File: src/rtl/riscv_mem_arbiter.sv
// Round-robin arbiter that lets the I-cache and D-cache refill FSMs share one DRAM block port.
// Each granted request is held in registers until the memory acknowledges it; a watchdog flags a stuck memory.
module riscv_mem_arbiter #(
    parameter int DATA_WIDTH     = 128,
    parameter int S_ADDR         = 10,
    parameter int TIMEOUT_CYCLES = 1023
) (
    input  logic                  i_riscv_arb_clk,
    input  logic                  i_riscv_arb_rst,
    input  logic                  i_riscv_arb_imem_rden,
    input  logic [S_ADDR-1:0]     i_riscv_arb_imem_addr,
    output logic                  o_riscv_arb_imem_ready,
    output logic [DATA_WIDTH-1:0] o_riscv_arb_imem_data_out,
    input  logic                  i_riscv_arb_dmem_rden,
    input  logic                  i_riscv_arb_dmem_wren,
    input  logic [S_ADDR-1:0]     i_riscv_arb_dmem_addr,
    input  logic [DATA_WIDTH-1:0] i_riscv_arb_dmem_data_in,
    output logic                  o_riscv_arb_dmem_ready,
    output logic [DATA_WIDTH-1:0] o_riscv_arb_dmem_data_out,
    output logic                  o_riscv_arb_mem_rden,
    output logic                  o_riscv_arb_mem_wren,
    output logic [S_ADDR-1:0]     o_riscv_arb_mem_addr,
    output logic [DATA_WIDTH-1:0] o_riscv_arb_mem_data_in,
    input  logic [DATA_WIDTH-1:0] i_riscv_arb_mem_data_out,
    input  logic                  i_riscv_arb_mem_ready,
    output logic                  o_riscv_arb_timeout
);

    localparam int CNT_W = $clog2(TIMEOUT_CYCLES + 1);
    localparam logic [CNT_W-1:0] CNT_LIMIT = CNT_W'(TIMEOUT_CYCLES);
    localparam logic SIDE_I = 1'b0;
    localparam logic SIDE_D = 1'b1;

    typedef enum logic [1:0] {
        IDLE    = 2'd0,
        GRANT_I = 2'd1,
        GRANT_D = 2'd2
    } state_t;

    state_t                  state_reg;
    logic                    last_grant_reg;
    logic                    rden_reg;
    logic                    wren_reg;
    logic [S_ADDR-1:0]       addr_reg;
    logic [DATA_WIDTH-1:0]   data_reg;
    logic [CNT_W-1:0]        count_reg;
    logic                    timeout_reg;

    logic                    ireq;
    logic                    dreq;
    logic                    pick_d;
    logic [CNT_W-1:0]        count_next;

    always_comb begin
        ireq       = i_riscv_arb_imem_rden;
        dreq       = i_riscv_arb_dmem_rden | i_riscv_arb_dmem_wren;
        // D wins when it is alone, or on a tie when I was served last.
        pick_d     = dreq & (~ireq | (last_grant_reg == SIDE_I));
        // Saturating watchdog increment.
        count_next = (count_reg == CNT_LIMIT) ? count_reg : count_reg + CNT_W'(1);
    end

    always_ff @(posedge i_riscv_arb_clk or posedge i_riscv_arb_rst) begin
        if (i_riscv_arb_rst) begin
            state_reg      <= IDLE;
            last_grant_reg <= SIDE_I;
            rden_reg       <= 1'b0;
            wren_reg       <= 1'b0;
            addr_reg       <= '0;
            data_reg       <= '0;
            count_reg      <= '0;
            timeout_reg    <= 1'b0;
        end else begin
            case (state_reg)
                IDLE: begin
                    if (ireq | dreq) begin
                        count_reg <= '0;
                        if (pick_d) begin
                            state_reg      <= GRANT_D;
                            last_grant_reg <= SIDE_D;
                            addr_reg       <= i_riscv_arb_dmem_addr;
                            data_reg       <= i_riscv_arb_dmem_data_in;
                            wren_reg       <= i_riscv_arb_dmem_wren;
                            rden_reg       <= ~i_riscv_arb_dmem_wren;
                        end else begin
                            state_reg      <= GRANT_I;
                            last_grant_reg <= SIDE_I;
                            addr_reg       <= i_riscv_arb_imem_addr;
                            data_reg       <= '0;
                            wren_reg       <= 1'b0;
                            rden_reg       <= 1'b1;
                        end
                    end
                end
                GRANT_I, GRANT_D: begin
                    if (i_riscv_arb_mem_ready) begin
                        state_reg <= IDLE;
                        rden_reg  <= 1'b0;
                        wren_reg  <= 1'b0;
                    end else begin
                        // Keep waiting; the error is reported but the transfer is never aborted.
                        count_reg <= count_next;
                        if (count_next == CNT_LIMIT) begin
                            timeout_reg <= 1'b1;
                        end
                    end
                end
                default: begin
                    state_reg <= IDLE;
                    rden_reg  <= 1'b0;
                    wren_reg  <= 1'b0;
                end
            endcase
        end
    end

    assign o_riscv_arb_mem_rden      = rden_reg;
    assign o_riscv_arb_mem_wren      = wren_reg;
    assign o_riscv_arb_mem_addr      = addr_reg;
    assign o_riscv_arb_mem_data_in   = data_reg;
    assign o_riscv_arb_timeout       = timeout_reg;

    // Completion is forwarded only to the side that owns the current grant.
    assign o_riscv_arb_imem_ready    = i_riscv_arb_mem_ready & (state_reg == GRANT_I);
    assign o_riscv_arb_dmem_ready    = i_riscv_arb_mem_ready & (state_reg == GRANT_D);
    assign o_riscv_arb_imem_data_out = i_riscv_arb_mem_data_out;
    assign o_riscv_arb_dmem_data_out = i_riscv_arb_mem_data_out;

endmodule

File: config.mk
export PLATFORM = ihp-sg13g2
export DESIGN_NAME = riscv_mem_arbiter
export DESIGN_NICKNAME = d
export VERILOG_FILES = /design/src/rtl/riscv_mem_arbiter.sv
export SDC_FILE = /design/constraint.sdc
export NUM_CORES = 1
export LEC_CHECK = 0
export BUFFER_PORTS_ARGS = -buffer_cell sg13g2_buf_4
export CAP_MARGIN = 20
export CORE_MARGIN = 25
export CORE_UTILIZATION = 38
export CTS_CLUSTER_SIZE = 8
export DETAILED_ROUTE_END_ITERATION = 8
export PLACE_DENSITY = 0.79
export SLEW_MARGIN = 30
export SYNTH_ARGS = -nofsm -noshare
export SYNTH_HDL_FRONTEND = slang
export SYNTH_SLANG_ARGS = --single-unit
File: constraint.sdc
create_clock -name i_riscv_arb_clk -period 3.4 [get_ports i_riscv_arb_clk]
set_clock_uncertainty 0.15 [all_clocks]
set_input_delay 0.51 -clock i_riscv_arb_clk [delete_from_list [all_inputs] [get_ports i_riscv_arb_clk]]
set_output_delay 0.51 -clock i_riscv_arb_clk [all_outputs]
set_load 0.1 [all_outputs]
* Word-level counts from Yosys, hierarchy flattened
Cells that the tools add are included.
** Storage, ports and cells
- Flip-flop bits (word level) :: 154
- Input port bits :: 282
- Output and inout bits :: 399
- Logic and storage cells :: 51
** Cells by class
- Add/sub/neg operators :: 1
- Equality and inequality tests :: 7
- Muxes and demuxes :: 18
- Bitwise gates (word level) :: 10
- Reduce and logical (&&, ||, !) cells :: 7
** Operators with widths (count)
- $mux 128 :: 1
- $mux 10 :: 4
- $eq 10x10->1 const B :: 2
- $pmux 10 s2 :: 1
- $add 10x1->10 const B :: 1
- $mux 1 :: 6
- $mux 2 :: 3
- $ne 2x2->1 const B :: 3
- $reduce_and 3->1 :: 2
- $not 1->1 :: 4
- $pmux 1 s2 :: 2
- $pmux 2 s2 :: 1
- $reduce_and 2->1 :: 2
- $and 1x1->1 :: 3
- $or 1x1->1 :: 3
- $eq 2x1->1 const B :: 1
- $eq 2x2->1 const B :: 1
- $logic_not 2->1 :: 1
- $reduce_bool 2->1 :: 1
- $reduce_or 2->1 :: 1

* Depth between registers and ports, before layout
Gate-level depths: netlist of run 1.
- Word-level depth :: 6
- Mapped depth :: 7

* Least setup slack after synthesis of run 1
No wires, ideal clock.
- Path type :: input -> output
- Start :: input port i_riscv_arb_mem_ready
- End :: output port o_riscv_arb_dmem_ready
- Data arrival time :: 1.020 ns
- Required time :: 2.740 ns
- Slack :: 1.720 ns
- Stages :: 2
- Path through :: buf_1 > and2_1
** Between the ends
- Word-level cells in the longest chain between the ends :: 1
** Ends and longest elaborated chain
- start, declared :: RTL line 25 : input logic i_riscv_arb_mem_ready,
- $and 1x1->1 :: RTL line 125 : assign o_riscv_arb_dmem_ready = i_riscv_arb_mem_ready & (state_reg == GRANT_D);
- end, declared :: RTL line 18 : output logic o_riscv_arb_dmem_ready,
Every way passes these cells.

* Final worst setup path of run 1
- Start :: register state_reg[0]
- End :: register data_reg[79], in the netlist o_riscv_arb_mem_data_in[79]
** Between the ends
- Word-level cells in the longest chain between the ends :: 2
** Ends and longest elaborated chain
- start, declared :: RTL line 40 : state_t state_reg;
- start signal, assigned :: RTL line 65 : state_reg <= IDLE;
- start signal, assigned :: RTL line 79 : state_reg <= GRANT_D;
- start signal, assigned :: RTL line 86 : state_reg <= GRANT_I;
- $logic_not 2->1 :: RTL line 74 : case (state_reg)
- $reduce_and 2->1 (no source line)
- end signal, assigned :: RTL line 82 : data_reg <= i_riscv_arb_dmem_data_in;
- end, declared :: RTL line 45 : logic [DATA_WIDTH-1:0] data_reg;
Every way passes these cells.
A chain may end at the register's enable or synchronous reset.

==> results of run 1 <==
-- area by class of cell --
type,count,area (µm²),share of cell area
clock buffer,49,1500,0.0850
clock inverter,6,32.7,0.00184
inverter,141,769,0.0435
multi-input combinational,345,2980,0.168
sequential,154,7540,0.426
timing repair buffer,374,4870,0.275
-- metal layers --
layer,vias to the layer above,track usage,wire length (µm)
Metal1,3024,-,-
Metal2,2823,0.186,17800
Metal3,191,0.153,19300
Metal4,10,0.0146,1670
Metal5,-,0.000717,108
-- kinds of logic after synthesis --
group           Yosys count  share of synthesized area
xor+xnor                  2                    0.00212
compound gates          163                      0.110
flops                   154                      0.550
buf+inv                 433                      0.232
simple gates            180                      0.105
-- how the worst max path moves through the flow --
stage / start / to / slack [ns] / cells past startpoint
2_1_floorplan: i_riscv_arb_rst / count_reg[0]$_DFFE_PP0P_ / 1.19 / 1
3_3_place_gp: i_riscv_arb_dmem_rden / o_riscv_arb_mem_data_in[62]$_DFFE_PP0P_ / 1.30 / 9
3_5_place_dp: i_riscv_arb_dmem_rden / o_riscv_arb_mem_data_in[79]$_DFFE_PP0P_ / 1.26 / 9
4_1_cts: state_reg[0]$_DFFE_PP0P_ / o_riscv_arb_mem_data_in[79]$_DFFE_PP0P_ / 1.48 / 8
5_1_grt: state_reg[0]$_DFFE_PP0P_ / o_riscv_arb_mem_data_in[79]$_DFFE_PP0P_ / 1.33 / 8
6_report: state_reg[0]$_DFFE_PP0P_ / o_riscv_arb_mem_data_in[79]$_DFFE_PP0P_ / 1.52 / 8
-- critical path, delay by kind of cell (launching register included) --
family	cells	cell delay (ns)
AOI/OAI and AO/OA	1	0.05
buffers and inverters	4	0.69
DFF	1	0.22
and+or+nand+nor	3	0.64
-- power by group through the flow --
stage	clock network (W)	registers, W	logic [W]
floorplan	0	0.00599	0.00159
global placement	0	0.00374	0.00442
detailed placement	0	0.00375	0.00445
CTS	0.00205	0.00374	0.00447
global route	0.00214	0.00379	0.00466
finish	0.00202	0.00373	0.00445
-- through the flow --
step	hold WS, ns	utilization
floorplan	0.125	-
global placement	0.129	0.462
detailed placement	0.131	0.462
CTS	0.118	0.505
global route	0.0944	0.505
finish	0.134	0.505
-- synth_stat cells, types with 5 or more instances --
| master | count | area (µm²) |
|---|---|---|
| inv_1 | 141 | 767 |
| a21oi_1 | 8 | 72.6 |
| o21ai_1 | 140 | 1270 |
| nor3_1 | 9 | 81.6 |
| a22oi_1 | 11 | 119 |
| dfrbpq_1 | 154 | 7540 |
| nor2_1 | 5 | 36.3 |
| nand2_1 | 136 | 987 |
| buf_1 | 257 | 1870 |
| buf_2 | 18 | 163 |
| buf_8 | 16 | 377 |
| nor2b_1 | 7 | 63.5 |
-- cell usage in the layout (no fill, tap or decap), drive strengths merged, types with 2 or more instances in the layout --
cell type,count
buf,423
dfrbpq,154
inv,147
o21ai,140
nand2,136
a22oi,11
nor3,10
a21oi,8
nor2b,7
nor2,5
nand3,4
a21o,4
and3,3
and2,3
nand2b,3
or2,2
nand4,2
nor4,2
and4,2
==> run summary, run 1 <==
Relative slew slack = 0.818
Failing checks = fanout limit
Via count = 6048
Fillers = 1902
Area after DPL = 16200 µm²
IO Count = 681
DP Worst Slack = 1.26 ns
Synthesized area per cell = 14.7 µm²
Routed wire length = 38900 µm
Status = finished, violations left
Share of cells above drive strength 1 = 0.331
Initial DRT Pass Iterations = 4
Yosys reg bits = 154
Final #Nets = 1347
# clock sinks = 154
Routed vias/inst = 5.66
Startpoint Class = flop
Pin count of the biggest net entering global routing = 17
Die Y = 240 µm
Final hold vios = 0
Overall routing resource usage = 0.0877
TritonCTS clock tree = built
Worst min path class = reg -> reg
Slew Limit Fails = 0
Worst R2R Setup Slack = 1.52 ns
Die area = 57600 µm²
H-tree depth = 5
Critical Path End Type = flop
Crit path kind = reg -> reg
Final min period = 1.88 ns
Hold path start = o_riscv_arb_timeout$_DFFE_PP0P_
Setup violators final = 0
Rows = 49
Final cycle utilization of the critical path = 0.553
RSZ-0062 raised after global routing = false
Crit-path most repeated cell = buf_1
Fmax = 0.532 GHz
ANT nets after route = 0
Root buf cell = buf_8
Post-route insts no fill = 1069
Core area = 35000 µm²
Antenna cell count = 0
Worst Path Arrival = 1.97 ns
Psw = 0.00421 W
Initial antenna violation count = 0
Maximum clock path buffer count = 3
Crit-path max FO = 8
Placer congestion estimate = 0.652
Critical Path RT = 3.49 ns
Vias in the first global route = 6571
First-pass GRT wire length = 55400 µm
Slowest CP cell = and3_1
Cell Area, Synth = 13700 µm²
Yosys Warn Count = 1
Post-CTS Setup Inserts = 0
VDD IR max = 6.09 mV
Area delta synth->final = 29.1%
Well Taps = 0
Initial Util = 0.391
Final Instance Area = 17700 µm²
Post-Synthesis Cells = 932
Largest register FFs = 128
Worst R2R End = o_riscv_arb_mem_data_in[79]$_DFFE_PP0P_
Reg-to-Reg Start = state_reg[0]$_DFFE_PP0P_
Power after layout = 0.0102 W
Seq/Total Area, Yosys = 0.550
Final WS setup = 1.52 ns
Worst path cell trace = nor2_1, and3_1, buf_1, buf_1, buf_1, buf_1, nand2_1, o21ai_1
Library cells used by synthesis = 26
Combinational share of power = 0.436
Max Cap Viol = 0
Num CTS Buffers = 49
Die width = 240 µm
Pwr Density = 576 nW/µm²
Leakage power total = 1250 nW
Clock share of power = 0.198
Drc violations = 0
Largest stage delay on the critical path = 0.37 ns
Hold Crit Depth = 1
Hold path endpoint = o_riscv_arb_timeout$_DFFE_PP0P_
Dpl hpwl = 32200 µm
Sw frac = 0.412
Setup TNS = 0 ns
Total gr overflow = 0
Iteration-0 DRC Markers = 306
Post_cts resized = 0
DP Cell Count = 1014
PortBufs = 296
Hold bufs inserted after CTS = 0
Worst skew pair latency = 0.37 ns
Internal = 0.00599 W
Syn Nets = 1214
Reg2Reg Depth = 8
Most used DFF post-synth = dfrbpq_1
Reg power frac = 0.366
Max-fanout violation count = 1
Slew at the pin closest to its max-slew limit = 0.457 ns
DR WL/cell = 36.3 µm
Reg clk slew, reported paths = 0.02 ns
No activity file was read; power rests on OpenSTA's default activity.
==> inputs of run 2 (changes only) <==
Settings changed: ABC_AREA set to 1, CORE_UTILIZATION 38 to 37, PLACE_DENSITY 0.79 to 0.78.
Clock period 3.4 ns to 1.6 ns, I/O delays scaled along.
==> run 2 against run 1 <==
Against the previous run:
- the flow still finishes with violations (fanout limit)
- worst setup slack worse by 1.4 ns
- count of clock-buffer cells in the layout unchanged
- sequential share of layout area down 5.8 points
- register-to-register slack worse by 1.3 ns
- first-iteration DRC count up 74%
- synthesized cell count up 2.5%
- global-route usage up 1.8 points
- utilization up 6.3 points
- via count up 22%
- critical endpoint is now o_riscv_arb_mem_data_in[54]$_DFFE_PP0P_
- largest power group unchanged
==> run summary, run 2 <==
Status = finished, violations left
Failing checks = fanout limit
ANT nets after route = 0
RSZ-0062 raised after global routing = false
Die Y = 241 µm
Reg clk slew, reported paths = 0.03 ns
Metal4 routed WL = 3830 µm
PortBufs = 296
DR WL/cell = 38.0 µm
Crit-path max FO = 7
Maximum clock path buffer count = 3
Fmax = 0.663 GHz
Seq/Total Area, Yosys = 0.558
Worst R2R End = o_riscv_arb_timeout$_DFFE_PP0P_
Initial antenna violation count = 0
Setup TNS = 0 ns
Yosys reg bits = 154
Most common cell after layout, fill and taps aside = buf_4
Worst min path class = in -> reg
Final Util = 0.568
Routed vias/inst = 5.90
Cell Area, Synth = 13500 µm²
Post-route insts no fill = 1254
Die area = 58200 µm²
Slew at the pin closest to its max-slew limit = 0.290 ns
Routed wire length = 47600 µm
Wl on Metal2 = 24500 µm
Critical Path RT = 1.68 ns
Final #Nets = 1532
Post-Synthesis Cells = 955
Hold path start = i_riscv_arb_imem_rden
Max-fanout violation count = 1
Leakage power total = 1210 nW
Rows = 50
Biggest area consumer among synthesized cells = dfrbpq_1
Post_cts resized = 0
Commonest cells post-synth = buf_1 (289), inv_1 (158), o21ai_1 (156), dfrbpq_1 (154), nand2_1 (147)
Worst skew pair latency = 0.37 ns
Pin count of the biggest net entering global routing = 17
Crit path kind = in -> reg
Dpl hpwl = 34600 µm
Syn Nets = 1237
Critical Path End Type = flop
Die width = 241 µm
Reg-to-Reg Start = count_reg[0]$_DFFE_PP0P_
Antenna cell count = 0
Area delta synth->final = 51.3%
Setup violators final = 0
Final cycle utilization of the critical path = 0.942
Worst R2R Setup Slack = 0.20 ns
Num CTS Buffers = 49
Well Taps = 0
Hold path endpoint = o_riscv_arb_mem_wren$_DFFE_PP0P_
Slew Limit Fails = 0
Relative slew slack = 0.884
Share of cells above drive strength 1 = 0.302
Max Cap Viol = 0
Post-CTS Setup Inserts = 0
Most used DFF post-synth = dfrbpq_1
Pwr Density = 1100 nW/µm²
First-pass GRT wire length = 66400 µm
Commonest cells after routing, fill and taps aside = buf_4 (297), inv_1 (163), o21ai_1 (156)
Synthesized area per cell = 14.2 µm²
Hold bufs inserted after CTS = 150
Library cells used by synthesis = 22
DP Cell Count = 1049
VDD IR max = 13.1 mV
Cell with the most instances after synthesis = buf_1
Initial Util = 0.376
Via count = 7394
Drc violations = 0
IO Count = 681
H-tree depth = 5
Yosys Warn Count = 1
Reg2Reg Depth = 9
Final min period = 1.51 ns
Synth top area cells = dfrbpq_1 (56%), buf_1 (16%), o21ai_1 (10%), nand2_1 (7.9%), inv_1 (6.4%)
Startpoint Class = input pin
Worst Path Arrival = 1.59 ns
Final hold vios = 0
Total gr overflow = 0
Core area = 36000 µm²
Placer congestion estimate = 0.623
Vias in the first global route = 7584
Overall routing resource usage = 0.106
Yosys top cell area share = 0.558
# clock sinks = 154
Iteration-0 DRC Markers = 532
DR WL Metal3 = 19100 µm
Root buf cell = buf_8
Hold Crit Depth = 4
Largest register FFs = 128
TritonCTS clock tree = built
Initial DRT Pass Iterations = 4
-- run 2: cell types whose count changed after synthesis, sizes merged, moves of 3 or more --
cell,previous run,this run
a21oi,8,5
and2,3,0
and3,3,0
inv,141,159
nand2,136,149
nand2b,3,0
nor2,5,12
nor2b,7,1
nor3,10,4
o21ai,140,156
xnor2,1,4
-- run 2: layout make-up --
| type | count | area [µm²] |
|---|---|---|
| inverter | 159 | 873 |
| fill | 1723 | 15600 |
| sequential | 154 | 7540 |
| multi-input combinational | 351 | 2980 |
| clock buffer | 49 | 1500 |
| clock inverter | 6 | 32.7 |
| timing repair buffer | 535 | 7530 |
-- run 2: worst max-delay path by stage --
stage                                from                                       to  slack [ns]  depth (start not counted)
global placement    i_riscv_arb_dmem_rden      o_riscv_arb_mem_addr[8]$_DFFE_PP0P_        0.20                          8
CTS                 i_riscv_arb_mem_ready                   o_riscv_arb_dmem_ready        0.13                          5
finish              i_riscv_arb_dmem_wren  o_riscv_arb_mem_data_in[54]$_DFFE_PP0P_        0.09                         10
detailed placement  i_riscv_arb_dmem_wren  o_riscv_arb_mem_data_in[58]$_DFFE_PP0P_        0.17                          9
global route        i_riscv_arb_dmem_wren                 count_reg[6]$_DFFE_PP0P_        0.05                          9
floorplan           i_riscv_arb_mem_ready                   o_riscv_arb_dmem_ready      0.0003                          2
-- run 2: cell families (layout without fill, tap and decap cells) --
group	count (synthesis)	after routing	synth area share
and+or+nand+nor	173	173	0.0973
DFF	154	154	0.558
AOI/OAI and AO/OA	173	173	0.118
buffers and inverters	450	749	0.222
xor gates and xnor gates	5	5	0.00537
-- run 2: power breakdown --
group / switching, W / internal (W)
sequential: 0.000639 / 0.00739
combinational: 0.00746 / 0.00274
clock: 0.00136 / 0.00297
total: 0.00945 / 0.0131
-- run 2: worst max-delay path, cell delays in order --
cell and delay, ns:
dlygate4sd3_1 0.35, buf_4 0.09, or2_1 0.09, nand2_1 0.09, nor2_1 0.17, buf_8 0.14, buf_8 0.08, buf_1 0.16
nand2_1 0.10, o21ai_1 0.07
-- run 2: metrics by stage --
stage	cell area, µm²	hold slack, ns	total power [W]	worst slack, ns
finish	20500	0.0357	0.0226	0.0928
global route	20500	0.0353	0.0233	0.0454
CTS	20500	0.0222	0.0223	0.134
detailed placement	16500	0.133	0.0178	0.169
global placement	16500	0.132	0.0176	0.199
floorplan	13500	0.118	0.0157	0.000259
-- run 2: layer usage --
layer | vias to the layer above | global-route usage | share of wire
Metal1 | 3395 | - | -
Metal2 | 3593 | 0.266 | 0.51
Metal3 | 396 | 0.146 | 0.40
Metal4 | 10 | 0.0249 | 0.080
Metal5 | - | 0.00161 | 0.0043
==> inputs of run 3 (changes only) <==
Settings changed: CELL_PAD_IN_SITES_DETAIL_PLACEMENT set to 1, CELL_PAD_IN_SITES_GLOBAL_PLACEMENT set to 1, CORE_UTILIZATION 37 to 26, CTS_CLUSTER_SIZE 8 to 7, PLACE_DENSITY 0.78 to unset, PLACE_DENSITY_LB_ADDON set to 0.1.
==> run 3 against run 2 <==
Against the previous run:
- the flow still finishes with violations (fanout limit)
- via count decreased by 9.8%
- non-clock buffer count grew 6
- power down 0.71%
- critical endpoint is now o_riscv_arb_imem_ready
- largest cell class is now buffers
==> run summary, run 3 (synthesized netlist as in run 2, its figures left out) <==
Status = finished, violations left
Failing checks = fanout limit
IO Count = 681
Internal = 0.0131 W
Crit-path max FO = 4
Psw = 0.00927 W
Final cycle utilization of the critical path = 0.932
Critical Path End Type = primary output
Critical Path RT = 1.21 ns
Routed wire length = 46200 µm
Initial Util = 0.267
Largest register FFs = 128
Commonest cells after routing, fill and taps aside = buf_4 (302), inv_1 (163), o21ai_1 (156)
Slew Limit Fails = 0
Die area = 77300 µm²
Die width = 278 µm
Max Cap Viol = 0
Slew at the pin closest to its max-slew limit = 0.255 ns
Worst path cell trace = dlygate4sd3_1, buf_4, inv_1, nor3_1, buf_4
DR WL/cell = 36.7 µm
PortBufs = 296
Slowest CP cell = dlygate4sd3_1
Multi-input logic area = 2980 µm²
Leakage power total = 1980 nW
Maximum clock path buffer count = 3
First-pass GRT wire length = 65500 µm
TritonCTS clock tree = built
Reg power frac = 0.355
Initial DRT Pass Iterations = 4
Placer congestion estimate = 0.594
Pin count of the biggest net entering global routing = 17
Well Taps = 0
Routed vias/inst = 5.29
Crit-path most repeated cell = buf_4
RSZ-0062 raised after global routing = false
Most common cell after layout, fill and taps aside = buf_4
Setup TNS = 0 ns
Rows = 59
Final hold vios = 0
Relative slew slack = 0.898
Reg clk slew, reported paths = 0.03 ns
H-tree depth = 5
Worst Path Arrival = 1.10 ns
Die Y = 278 µm
Drc violations = 0
Root buf cell = buf_8
Worst path top cell family by delay = buffers and inverters
Final min period = 1.49 ns
Final WS setup = 0.109 ns
Reg area = 7540 µm²
Antenna cell count = 0
Sw frac = 0.414
Worst min path class = in -> reg
Share of cells above drive strength 1 = 0.309
Startpoint Class = input pin
Overall routing resource usage = 0.0778
Fillers = 3460
Total gr overflow = 0
Max-fanout violation count = 1
Worst skew pair latency = 0.37 ns
Final #Nets = 1538
Num CTS Buffers = 49
Post-CTS Setup Inserts = 0
Clock share of power = 0.195
Area delta synth->final = 51.9%
Vias in the first global route = 7874
Core area = 50700 µm²
Buf/Inv on CP = 4
ANT nets after route = 0
Combinational share of power = 0.451
Largest stage delay on the critical path = 0.36 ns
VDD IR max = 17.3 mV
Iteration-0 DRC Markers = 223
DP Worst Slack = 0.117 ns
Initial antenna violation count = 0
Crit path kind = in -> out
Fmax = 0.671 GHz
Setup violators final = 0
Dpl hpwl = 37000 µm
Pwr Density = 1090 nW/µm²
Via count = 6668
# clock sinks = 154
==> run 3: timing repair <==
action,in CTS,in global routing
hold buffers,150,0
endpoints found under the hold margin,141,0
gates resized for setup,0,0
==> run 3: stage by stage <==
stage	cells	hold WS, ns	power, W	util	area [µm²]
CTS	1260	0.0178	0.0227	0.405	20500
floorplan	955	0.118	0.0157	-	13500
global placement	1055	0.134	0.0180	0.326	16600
finish	1260	0.0197	0.0224	0.405	20500
global route	1260	0.0463	0.0235	0.405	20500
detailed placement	1055	0.132	0.0180	0.326	16600
==> run 3: final timing paths <==
path	cells after the start	slack (ns)	end	startpoint
max	5	0.11	o_riscv_arb_imem_ready	i_riscv_arb_mem_ready
min	4	0.02	o_riscv_arb_mem_wren$_DFFE_PP0P_	i_riscv_arb_imem_rden
max reg2reg	11	0.16	o_riscv_arb_timeout$_DFFE_PP0P_	count_reg[0]$_DFFE_PP0P_
min reg2reg	2	0.13	o_riscv_arb_timeout$_DFFE_PP0P_	o_riscv_arb_timeout$_DFFE_PP0P_
max in group asynchronous	4	0.89	o_riscv_arb_mem_data_in[55]$_DFFE_PP0P_	i_riscv_arb_rst
min in group asynchronous	3	0.08	o_riscv_arb_mem_data_in[123]$_DFFE_PP0P_	i_riscv_arb_rst
==> run 3: worst min-delay path, stage by stage <==
cell and delay (ns):
buf_4 0.07, nand2_1 0.07, nand2_1 0.07, o21ai_1 0.06
==> run 3: final cells by class <==
class                   instances  area share
clock buffers                  49      0.0732
inverters                     159      0.0425
flip-flops and latches        154       0.367
clock inverters                 6     0.00159
multi-input cells             351       0.145
repair buffers                541       0.370
==> run 3: power groups by stage <==
stage | clock network (W) | logic, W | registers, W
6_report | 0.00436 | 0.0101 | 0.00794
3_5_place_dp | 0 | 0.0100 | 0.00799
2_1_floorplan | 0 | 0.00301 | 0.0127
5_1_grt | 0.00464 | 0.0107 | 0.00808
3_3_place_gp | 0 | 0.0100 | 0.00797
4_1_cts | 0.00446 | 0.0103 | 0.00797
==> run 3: metal layers <==
layer   track usage  routed length [µm]  up-vias
Metal5            0                   5        -
Metal4      0.00961                1410        6
Metal3        0.133               22100      141
Metal2        0.173               22800     3120
Metal1            -                   -     3401
